$ cat src/rtl/idli_pkg.sv
// Shared types and constants for the idli UART blocks.
package idli_pkg;

    localparam int UART_DATA_BITS = 8;

    typedef logic [UART_DATA_BITS-1:0] uart_byte_t;

    typedef enum logic [2:0] {
        IDLE,
        START,
        DATA,
        STOP,
        BREAK
    } uart_rx_state_t;

endpackage

$ cat src/rtl/idli_uart_rx_fifo_m.sv
// Small byte FIFO with a push/full write side and a valid/ready read side.
module idli_uart_rx_fifo_m
    import idli_pkg::*;
#(
    parameter int FIFO_DEPTH = 4
) (
    input  logic       i_clk,
    input  logic       i_rst_n,
    input  logic       i_push,
    input  uart_byte_t i_data,
    output logic       o_full,
    output uart_byte_t o_data,
    output logic       o_valid,
    input  logic       i_ready
);

    localparam int PTR_W = $clog2(FIFO_DEPTH);

    uart_byte_t       r_mem [FIFO_DEPTH];
    logic [PTR_W-1:0] r_wr;
    logic [PTR_W-1:0] r_rd;
    logic [PTR_W:0]   r_cnt;

    logic w_pop;
    logic w_push;

    assign o_full  = (r_cnt == (PTR_W+1)'(FIFO_DEPTH));
    assign o_valid = (r_cnt != '0);
    assign o_data  = r_mem[r_rd];

    // A pop in the same cycle frees the slot a push into a full FIFO needs.
    assign w_pop  = o_valid & i_ready;
    assign w_push = i_push & (~o_full | w_pop);

    always_ff @(posedge i_clk or negedge i_rst_n) begin
        if (!i_rst_n) begin
            r_wr  <= '0;
            r_rd  <= '0;
            r_cnt <= '0;
            for (int i = 0; i < FIFO_DEPTH; i++) begin
                r_mem[i] <= '0;
            end
        end else begin
            if (w_push) begin
                r_mem[r_wr] <= i_data;
                r_wr        <= r_wr + PTR_W'(1);
            end
            if (w_pop) begin
                r_rd <= r_rd + PTR_W'(1);
            end
            case ({w_push, w_pop})
                2'b10:   r_cnt <= r_cnt + (PTR_W+1)'(1);
                2'b01:   r_cnt <= r_cnt - (PTR_W+1)'(1);
                default: r_cnt <= r_cnt;
            endcase
        end
    end

endmodule

$ cat src/rtl/idli_uart_rx_m.sv
// 8N1 UART receiver: synchroniser, bit-timing FSM and a byte FIFO with
// sticky frame-error / overflow flags.
module idli_uart_rx_m
    import idli_pkg::*;
#(
    parameter int CYCLES_PER_BIT = 16,
    parameter int FIFO_DEPTH     = 4
) (
    input  logic       i_urx_gck,
    input  logic       i_urx_rst_n,
    input  logic       i_urx_rx,
    output logic [7:0] o_urx_data,
    output logic       o_urx_valid,
    input  logic       i_urx_ready,
    output logic       o_urx_frame_err,
    output logic       o_urx_overflow,
    input  logic       i_urx_clr
);

    localparam int CNT_W = $clog2(CYCLES_PER_BIT);
    localparam logic [CNT_W-1:0] HALF_RELOAD = CNT_W'(CYCLES_PER_BIT/2 - 1);
    localparam logic [CNT_W-1:0] BIT_RELOAD  = CNT_W'(CYCLES_PER_BIT - 1);

    logic           r_sync1;
    logic           r_sync2;
    uart_rx_state_t r_state;
    logic [CNT_W-1:0] r_cnt;
    logic [2:0]     r_idx;
    uart_byte_t     r_shift;
    logic           r_push;
    uart_byte_t     r_byte;
    logic           r_frame_err;
    logic           r_overflow;

    uart_rx_state_t w_state_nxt;
    logic [CNT_W-1:0] w_cnt_nxt;
    logic [2:0]     w_idx_nxt;
    uart_byte_t     w_shift_nxt;
    logic           w_push_nxt;
    logic           w_fe_set;
    logic           w_ovf_set;
    logic           w_rx_sync;
    logic           w_expire;
    logic           w_full;
    logic           w_pop;

    assign w_rx_sync = r_sync2;
    assign w_expire  = (r_cnt == '0);

    always_ff @(posedge i_urx_gck or negedge i_urx_rst_n) begin
        if (!i_urx_rst_n) begin
            r_sync1 <= 1'b1;
            r_sync2 <= 1'b1;
        end else begin
            r_sync1 <= i_urx_rx;
            r_sync2 <= r_sync1;
        end
    end

    always_comb begin
        w_state_nxt = r_state;
        w_cnt_nxt   = r_cnt - CNT_W'(1);
        w_idx_nxt   = r_idx;
        w_shift_nxt = r_shift;
        w_push_nxt  = 1'b0;
        w_fe_set    = 1'b0;
        case (r_state)
            IDLE: begin
                w_cnt_nxt = r_cnt;
                if (!w_rx_sync) begin
                    w_state_nxt = START;
                    w_cnt_nxt   = HALF_RELOAD;
                end
            end
            START: begin
                if (w_expire) begin
                    if (w_rx_sync) begin
                        w_state_nxt = IDLE;
                    end else begin
                        w_state_nxt = DATA;
                        w_cnt_nxt   = BIT_RELOAD;
                        w_idx_nxt   = '0;
                    end
                end
            end
            DATA: begin
                if (w_expire) begin
                    w_shift_nxt = {w_rx_sync, r_shift[UART_DATA_BITS-1:1]};
                    w_cnt_nxt   = BIT_RELOAD;
                    w_idx_nxt   = r_idx + 3'd1;
                    if (r_idx == 3'(UART_DATA_BITS - 1)) begin
                        w_state_nxt = STOP;
                    end
                end
            end
            STOP: begin
                if (w_expire) begin
                    if (w_rx_sync) begin
                        w_push_nxt  = 1'b1;
                        w_state_nxt = IDLE;
                    end else begin
                        w_fe_set    = 1'b1;
                        w_state_nxt = BREAK;
                    end
                end
            end
            BREAK: begin
                // Held-low line: stay here so a break yields one error only.
                w_cnt_nxt = r_cnt;
                if (w_rx_sync) begin
                    w_state_nxt = IDLE;
                end
            end
            default: w_state_nxt = IDLE;
        endcase
    end

    always_ff @(posedge i_urx_gck or negedge i_urx_rst_n) begin
        if (!i_urx_rst_n) begin
            r_state <= IDLE;
            r_cnt   <= '0;
            r_idx   <= '0;
            r_shift <= '0;
            r_push  <= 1'b0;
            r_byte  <= '0;
        end else begin
            r_state <= w_state_nxt;
            r_cnt   <= w_cnt_nxt;
            r_idx   <= w_idx_nxt;
            r_shift <= w_shift_nxt;
            r_push  <= w_push_nxt;
            if (w_push_nxt) begin
                r_byte <= r_shift;
            end
        end
    end

    assign w_pop     = o_urx_valid & i_urx_ready;
    assign w_ovf_set = r_push & w_full & ~w_pop;

    // Set wins over a coincident clear so no event is ever lost.
    always_ff @(posedge i_urx_gck or negedge i_urx_rst_n) begin
        if (!i_urx_rst_n) begin
            r_frame_err <= 1'b0;
            r_overflow  <= 1'b0;
        end else begin
            r_frame_err <= w_fe_set  | (r_frame_err & ~i_urx_clr);
            r_overflow  <= w_ovf_set | (r_overflow  & ~i_urx_clr);
        end
    end

    assign o_urx_frame_err = r_frame_err;
    assign o_urx_overflow  = r_overflow;

    idli_uart_rx_fifo_m #(
        .FIFO_DEPTH (FIFO_DEPTH)
    ) u_fifo (
        .i_clk   (i_urx_gck),
        .i_rst_n (i_urx_rst_n),
        .i_push  (r_push),
        .i_data  (r_byte),
        .o_full  (w_full),
        .o_data  (o_urx_data),
        .o_valid (o_urx_valid),
        .i_ready (i_urx_ready)
    );

endmodule

$ cat config.mk
export PLATFORM = asap7
export DESIGN_NAME = idli_uart_rx_m
export DESIGN_NICKNAME = d
export VERILOG_FILES = /design/src/rtl/idli_pkg.sv /design/src/rtl/idli_uart_rx_fifo_m.sv /design/src/rtl/idli_uart_rx_m.sv
export SDC_FILE = /design/constraint.sdc
export NUM_CORES = 1
export LEC_CHECK = 0
export BUFFER_PORTS_ARGS = -buffer_cell BUFx2_ASAP7_75t_R
export CAP_MARGIN = 20
export CORE_ASPECT_RATIO = 1.75
export CORE_MARGIN = 1
export CORE_UTILIZATION = 40
export CORNER = BC
export DETAILED_ROUTE_END_ITERATION = 6
export SYNTH_ARGS = -nofsm -noshare
export SYNTH_HDL_FRONTEND = slang
export SYNTH_SLANG_ARGS = --single-unit
$ cat constraint.sdc
# times in ps, capacitances in fF
create_clock -name i_urx_gck -period 167 [get_ports i_urx_gck]
set_input_delay 8.35 -clock i_urx_gck [delete_from_list [all_inputs] [get_ports i_urx_gck]]
set_output_delay 8.35 -clock i_urx_gck [all_outputs]
set_load 2 [all_outputs]
### Word-level counts from Yosys, hierarchy flattened

Cells that the tools add are included.

| word-level totals | value |
|---|---|
| flip-flop bits (word level) | 70 |
| input bits | 5 |
| output and inout port bits | 11 |
| word-level logic and storage cells | 97 |

| operators by class | value |
|---|---|
| add/sub/neg operators | 6 |
| magnitude comparators | 3 |
| equal/unequal tests | 15 |
| multiplexer cells | 31 |
| bitwise gates (word level) | 15 |
| reductions and logical operators | 10 |

Operators by type and width:

| operator | count |
|---|---|
| $bwmux 32 | 1 |
| $mux 3 | 10 |
| $mux 8 | 3 |
| $bmux 8 s2 | 1 |
| $demux 8 s2 | 1 |
| $mux 4 | 4 |
| $pmux 4 s4 | 1 |
| $pmux 3 s5 | 1 |
| $ne 2x2->1 const B | 7 |
| $pmux 3 s2 | 2 |
| $eq 3x3->1 const B | 3 |
| $add 3x1->3 const B | 2 |
| $and 1x1->1 | 6 |
| $eq 3x2->1 const B | 2 |
| $ge 3x3->1 const B | 2 |
| $mux 1 | 6 |
| $not 2->3 | 2 |
| $reduce_and 6->1 | 1 |
| $add 2x1->2 const B | 2 |
| $logic_not 4->1 | 1 |
| $not 1->1 | 4 |
| $reduce_and 2->1 | 2 |
| $reduce_and 4->1 | 1 |
| $reduce_bool 2->1 | 2 |
| 11 further kinds | 13 |

### Longest topological paths before layout

Gate-level depths: netlist (run 1).

| depth | value |
|---|---|
| depth after elaboration | 6 |
| mapped depth | 7 |
| depth with buffers taken out | 4 |

### Hierarchy

A second synthesis (run 1) with hierarchy kept.

| unflattened totals | value |
|---|---|
| cells, all modules | 362 |
| area, all modules | 53.027 um2 |

Modules (own cells, without submodules):

| module | times used | cells an instance | area an instance (um2) | sequential area each (um2) |
|---|---|---|---|---|
| idli_uart_rx_fifo_m | 1 | 221 | 31.405 | 14.784 |
| idli_uart_rx_m | 1 | 141 | 21.622 | 11.751 |

### Worst setup path before layout (run 1)

OpenSTA, ideal clock, no wires.

| timing path | value |
|---|---|
| kind | register -> register |
| start point | register r_cnt[0] |
| end point | register r_byte[0] |
| library setup time | 14.6 ps |
| arrival | 167.9 ps |
| data required time | 152.4 ps |
| setup slack | -15.5 ps |
| cell stages (with the launch flop) | 5 |
| path buffers | 1 |
| clock period less this slack | 182.5 ps |
| cell sequence | DFFASRHQNx1 AND4x2 AND5x2 BUFx6f OA21x2 |

| on the way | value |
|---|---|
| longest elaborated chain between the ends | 3 |

RTL lines:

| item | RTL line | source |
|---|---|---|
| start, declared | idli_uart_rx_m.sv:27 | `logic [CNT_W-1:0] r_cnt;` |
| start signal, assigned | idli_uart_rx_m.sv:128 | `r_cnt <= w_cnt_nxt;` |
| $logic_not 4->1 | idli_uart_rx_m.sv:48 | `assign w_expire = (r_cnt == '0);` |
| $mux 1 | idli_uart_rx_m.sv:97 | `if (w_expire) begin` |
| $mux 1 | idli_uart_rx_m.sv:67 | `case (r_state)` |
| end signal, assigned | idli_uart_rx_m.sv:133 | `r_byte <= r_shift;` |
| end, declared | idli_uart_rx_m.sv:31 | `uart_byte_t r_byte;` |

No other way between the ends.
A chain may end at the register's enable or synchronous reset.

### Worst setup path after layout (run 1)

| timing path | value |
|---|---|
| start point | register u_fifo.r_rd[1] |
| end point | output port o_urx_data[1] |

| on the way | value |
|---|---|
| longest elaborated chain between the ends | 4 |

RTL lines:

| item | RTL line | source |
|---|---|---|
| start, declared | idli_uart_rx_fifo_m.sv:21 | `logic [PTR_W-1:0] r_rd;` |
| start signal, assigned | idli_uart_rx_fifo_m.sv:49 | `r_rd <= r_rd + PTR_W'(1);` |
| $not 2->3 (implied by the code) | idli_uart_rx_fifo_m.sv:29 | `assign o_data = r_mem[r_rd];` |
| $bmux 8 s2 | idli_uart_rx_fifo_m.sv:29 |  |
| $mux 8 (implied by the code) (2 in a row) | idli_uart_rx_fifo_m.sv:29 |  |
| end, declared | idli_uart_rx_m.sv:12 | `output logic [7:0] o_urx_data,` |

No other way between the ends. The select of a mux whose other input is x is not followed.

==> results of run 1 <==
## flip-flops by register name, indices dropped and copies added (netlist names)
signal	flops
o_urx_frame_err	1
r_push	1
u_fifo.r_rd	2
u_fifo.r_cnt	3
r_state	3
u_fifo.r_wr	2
r_idx	3
o_urx_overflow	1
r_sync2	1
r_shift	8
r_sync1	1
u_fifo.r_mem	32
r_cnt	4
r_byte	8
## what timing repair did
action | 4_1_cts | 5_1_grt
setup endpoints to repair | 9 | 39
resized for setup | 15 | 3
hold buffers | 13 | 0
pin swaps | 1 | 3
setup buffers | 4 | 2
hold endpoints to repair | 26 | 0
gates cloned | 3 | 1
## critical path, cell delays in order, from the launching register on
cell	delay, ps
DFFASRHQNx1	44
BUFx6f	17
BUFx12f	14
NAND2x1	6
OA211x2	25
AO21x1	17
BUFx3	14
## synthesized netlist by cell type, drive strengths merged (3+ instances only)
cell type	instances	share of area, %
AND2	33	5.5
BUF	20	3.3
AO21	36	6.0
OAI21	4	0.88
XNOR2	3	0.91
XOR2	3	0.91
NAND2	35	6.0
OR3	6	1.0
AOI21	28	6.2
AND3	8	1.4
OA211	13	2.9
NOR2	15	2.5
INV	41	3.4
DFFASRHQN	70	50
OA21	26	5.0
AOI22	4	1.1
## cell families after synthesis
| logic type | share of synthesized area (%) |
|---|---|
| AO/OA/AOI/OAI | 22.7 |
| buffers and inverters | 6.72 |
| AND/OR/NAND/NOR | 18.3 |
| XOR/XNOR | 1.82 |
| flip-flops | 50.3 |
| other | 0.0829 |
## layout make-up
| cell class | count | share of cell area (%) |
|---|---|---|
| clock buffer | 11 | 2.13 |
| clock inverter | 5 | 0.717 |
| inverter | 41 | 2.78 |
| multi-input combinational | 225 | 35.2 |
| sequential | 70 | 40.8 |
| tap | 110 | 4.93 |
| tie | 70 | 4.71 |
| timing repair buffer | 60 | 8.68 |
## layer usage
layer / vias to the layer above / wire [um] / share of wire, % / global-route usage (%)
M7: - / 0 / 0 / 0
M6: 0 / 0 / 0 / 0
M5: 0 / 22 / 2.2 / 1.87
M4: 19 / 45 / 4.6 / 1.91
M3: 79 / 602 / 61 / 16.3
M2: 1927 / 310 / 32 / 12.4
M1: 1344 / - / - / -
## worst max path at each step
stage / start / to / slack (ps) / cells past startpoint
finish: u_fifo.r_rd[1]$_DFFE_PN0P_ / o_urx_data[1] / -29 / 6
global placement: u_fifo.r_cnt[1]$_DFFE_PN0P_ / u_fifo.r_mem[18]$_DFFE_PN0P_ / 7 / 5
global route: u_fifo.r_rd[1]$_DFFE_PN0P_ / o_urx_data[2] / -36 / 6
CTS: u_fifo.r_rd[1]$_DFFE_PN0P_ / o_urx_data[1] / -30 / 6
detailed placement: r_cnt[1]$_DFFE_PN0P_ / r_byte[1]$_DFFE_PN0P_ / 6 / 3
floorplan: r_cnt[0]$_DFFE_PN0P_ / r_byte[0]$_DFFE_PN0P_ / -9 / 4
## power by group
group / leakage [nW] / switching (mW) / internal, mW
logic: 26.1 / 0.465 / 0.525
registers: 7.98 / 0.171 / 0.838
clock network: 1.50 / 0.248 / 0.230
total: 35.5 / 0.884 / 1.59
==> impl_metrics.ini, run 1 <==
[clock_tree]
cts_buffer_depth = 2
clock_sinks = 70
cts_tree = done
clkLatencyLatePin_ps = 47
clkTransAtPathRegs_ps = 19
cts_inserted_buffers = 9
htreeDepth = 3
cts_root_buffer = BUFx4

[synth]
ys_ff_latch = 70
synth_area_um2 = 52.8
synth_flop_cell = DFFASRHQNx1
ys_seq_area_share_pct = 50.3
async_flop_share_pct = 100
syn_area_per_cell_um2 = 0.148
synthCells = 356
yosysWarningCount = 1
synth_cell_types = 31

[route]
routedWlPerCell_um = 1.66
postRouteAntennaNets = 0
via_count = 3369
first_pass_iters = 3
route.detailed.drc = 0
viasPerCell = 5.69
totalWireLength_um = 981
first_iter_violations = 68

[outcome]
status = finished with violations
violations = setup timing

[setup_path]
worstPathMaxFanout = 5
cp-start-kind = flip-flop
cp-end-kind = output port
ff2ff_setup_slack_ps = 2
arrival_ps = 188
ff2ff_path_depth = 4
path_class = flip-flop to output port
cp.required_ps = 159
reg2reg_from = u_fifo.r_wr[0]$_DFFE_PN0P_
r2r_end = u_fifo.r_mem[1]$_DFFE_PN0P_

[sta]
setup_viol = 9
rsz0062_at_grt = yes
worst_slew_pin_slew_ps = 74.8
max_freq_mhz = 5100
hold_ws_ps = 3.38
tns_ps = -225
drv_slew = 0
clock_skew_ps = 3.28
finalCritPeriodShare_pct = 117
maxSlewHeadroom_pct = 76.6
hold_viol = 0
setup_ws_ps = -29.0
timing.final.crit_period_ps = 196

[final_layout]
fin_nets = 482
regArea_um2 = 26.5
fillers = 718
final_cell_mix = DFFASRHQNx1, TIEHIx1, INVx1, AO21x1
stdcell_count = 592
antenna_cells = 0
final_core_util_pct = 50.7
areaGrowthSynthToFinish_pct = 23.3
layout-drive-gt1-share_pct = 34.4
fin_area_um2 = 65.0
multi_input_area_um2 = 22.9

[pwr]
p_leak_nw = 35.5
p_per_area_nw_per_um2 = 38100
vdd_ir_drop_max_mv = 7.89
total_power_mw = 2.48

[die]
fp.dieH_um = 17.2
die_x_um = 10.7
die_area_um2 = 184
rows = 55
core_area_um2 = 128
initial_utilization_pct = 41.1
ios = 16

[min_path]
hold_end = u_fifo.r_rd[0]$_DFFE_PN0P_
worstHoldPathCells = 4
holdCritStartpoint = i_urx_ready
hold_path.class = input port to flip-flop

[place]
dp_slack_ps = 5.99
io_buffers = 15
hpwl_um = 692
place_inst = 553
placed_area_um2 = 60.7
finalWeightedCongestion = 0.545

[global_route]
grt_usage_pct = 6.79
grt_pass1_wl_um = 1560
grt_pass1_vias = 3302
grt_max_degree = 27
grt_overflow = 0

[flow_run]
max_cap_violations = 0
Power figures use the tool's default switching activity.
==> run 2, diff against run 1 <==
Settings changed: ABC_AREA set to 1, CTS_CLUSTER_SIZE set to 8.
==> run 2 against run 1 <==
The run still ends with setup timing unresolved. Power fell by 21%. Flip-flop and latch count is the same. First-iteration DRC count down 43%. Design area is 7.3% higher. Critical endpoint is now o_urx_data[5]. Largest power group is now combinational cells. Highest routed layer unchanged.
==> impl_metrics.ini, run 2 <==
[final_layout]
fillers = 691
fin_nets = 507
final_core_util_pct = 54.4
reg_top3 = u_fifo.r_mem (32), r_byte (8), r_shift (8)
largest_reg_flops = 32
regArea_um2 = 26.5
antenna_cells = 0
multi_input_area_um2 = 25.0
areaGrowthSynthToFinish_pct = 32.5
final_cell_mix = DFFASRHQNx1, TIEHIx1, AO21x1, BUFx3, INVx1
layout-drive-gt1-share_pct = 35.4
regMostFlops = u_fifo.r_mem

[route]
routedWlPerCell_um = 1.53
viasPerCell = 5.53
totalWireLength_um = 940
first_iter_violations = 39
first_pass_iters = 3
route.detailed.drc = 0
postRouteAntennaNets = 0
via_count = 3405

[synth]
synth_area_um2 = 52.7
synth_area_leaders = DFFASRHQNx1, NAND2x1, AO21x1, NOR2x1, AOI21x1
async_flop_share_pct = 100
synth_common_cells = DFFASRHQNx1, NAND2x1, AO21x1
synthCells = 350
synth.most_common_cell = DFFASRHQNx1
synth_top_area_share_pct = 50.4
syn_area_per_cell_um2 = 0.151
synth_largest_area_cell = DFFASRHQNx1
ys_ff_latch = 70
yosysWarningCount = 1
synth_flop_cell = DFFASRHQNx1
synth_cell_types = 27
ys_seq_area_share_pct = 50.4

[clock_tree]
cts_buffer_depth = 2
clkLatencyLatePin_ps = 47
htreeDepth = 3
clock_sinks = 70
cts_inserted_buffers = 9
cts_tree = done
cts_root_buffer = BUFx4
clkTransAtPathRegs_ps = 17

[setup_path]
crit_cells = 5
cp-start-kind = flip-flop
cp-end-kind = output port
worstPathMaxFanout = 16
critical-path-max-stage-delay_ps = 50
ff2ff_setup_slack_ps = -10
ff2ff_path_depth = 8
cp.required_ps = 159
crit_path_frequent_cell = AO21x1
reg2reg_from = u_fifo.r_cnt[1]$_DFFE_PN0P_
r2r_end = u_fifo.r_mem[13]$_DFFE_PN0P_
path_class = flip-flop to output port
crit_chain = BUFx6f, AO21x1, AO21x1, NAND2x1, BUFx2
setup.worst_path.start = u_fifo.r_rd[1]$_DFFE_PN0P_
endpoint = o_urx_data[5]
crit_family = flip-flops
critPathSlowestCell = DFFASRHQNx1
worst-path-buf-inv = 2
arrival_ps = 184

[sta]
hold_viol = 0
max_freq_mhz = 5210
maxSlewHeadroom_pct = 76.7
drv_slew = 0
tns_ps = -356
rsz0062_at_grt = yes
worst_slew_pin_slew_ps = 74.6
setup_ws_ps = -25.1
setup_viol = 38
finalCritPeriodShare_pct = 115
clock_skew_ps = 3.71
timing.final.crit_period_ps = 192

[global_route]
grt_usage_pct = 6.78
grt_max_degree = 21
grt_overflow = 0
grt_pass1_wl_um = 1580
grt_pass1_vias = 3441

[pwr]
vdd_ir_drop_max_mv = 8.46
p_per_area_nw_per_um2 = 28200
p_leak_nw = 40.9

[place]
io_buffers = 15
finalWeightedCongestion = 0.537
hpwl_um = 685
dp_slack_ps = -2.42

[outcome]
status = finished with violations
violations = setup timing

[min_path]
hold_path.class = input port to flip-flop

[die]
initial_utilization_pct = 41.1
die_area_um2 = 183
ios = 16
core_area_um2 = 128
fp.dieH_um = 17.2
die_x_um = 10.7
rows = 55

[flow_run]
max_cap_violations = 0
-- run 2: changes by cell type after synthesis, sizes merged, moves of 7 or more --
cell and change:
OA211 -12, NOR2 +24, AO21 +11, AND2 -30
NAND2 +18, OA21 -9, AOI21 -7, OAI21 +11
-- run 2: worst min-delay path by stage --
stage                            from  slack, ps  cells after the start                         to
final                       i_urx_clr          1                      5  o_urx_frame_err$_DFF_PN0_
after global routing        i_urx_clr          1                      5  o_urx_frame_err$_DFF_PN0_
after CTS                   i_urx_clr        0.6                      5  o_urx_frame_err$_DFF_PN0_
after detailed placement     i_urx_rx         10                      1          r_sync1$_DFF_PN1_
after global placement       i_urx_rx         10                      1          r_sync1$_DFF_PN1_
after floorplan           i_urx_rst_n        -17                      0          r_sync1$_DFF_PN1_
-- run 2: layer usage --
layer	track usage [%]	vias to the layer above	routed length, um
M7	0	-	0
M6	0	0	0
M5	2.15	0	20
M4	1.71	18	31
M3	16.5	63	592
M2	12.0	1968	295
M1	-	1356	-
-- run 2: what timing repair did --
| item | 4_1_cts | 5_1_grt |
|---|---|---|
| pin swaps | 8 | 14 |
| resized for setup | 31 | 29 |
| gates cloned | 4 | 0 |
| setup buffers | 8 | 5 |
| hold buffers | 13 | 0 |
| hold endpoints to repair | 25 | 0 |
| setup endpoints to repair | 47 | 59 |
-- run 2: area by class of cell --
class	count	area share [%]
Sequential cell	70	38.0
Clock buffer	13	2.19
Multi-Input combinational cell	223	35.9
Timing Repair Buffer	86	11.9
Clock inverter	2	0.251
Tap cell	110	4.60
Tie cell	70	4.39
Inverter	42	2.76
-- run 2: kinds of logic (layout without fill, tap and decap cells) --
| family | Yosys count | count (layout) | synth area share (%) |
|---|---|---|---|
| other | 1 | 70 | 0.0830 |
| AOI/OAI and AO/OA | 104 | 104 | 20.0 |
| xor gates and xnor gates | 8 | 8 | 2.44 |
| DFF | 70 | 70 | 50.4 |
| and+or+nand+nor | 111 | 111 | 21.0 |
| buffers and inverters | 56 | 143 | 6.17 |
-- run 2: worst min-delay path: cells and delay by family --
family | cells | cell delay, ps
AOI/OAI and AO/OA | 1 | 14
buffers and inverters | 4 | 38
-- run 2: metrics by stage --
step	hold WS (ps)	instances	cell area, um^2	power [mW]
after floorplan	-17.4	419	56.1	1.22
after global placement	10.2	571	63.1	1.42
after detailed placement	10.0	571	63.1	1.43
after CTS	0.598	611	68.0	1.93
after global routing	1.13	616	69.8	2.04
final	1.45	616	69.8	1.97
-- run 2: power breakdown --
part	internal [mW]	leakage (nW)	total, mW	switching, mW
combinational	0.470	31.4	0.923	0.453
clock	0.231	1.36	0.453	0.222
sequential	0.551	8.22	0.592	0.0405
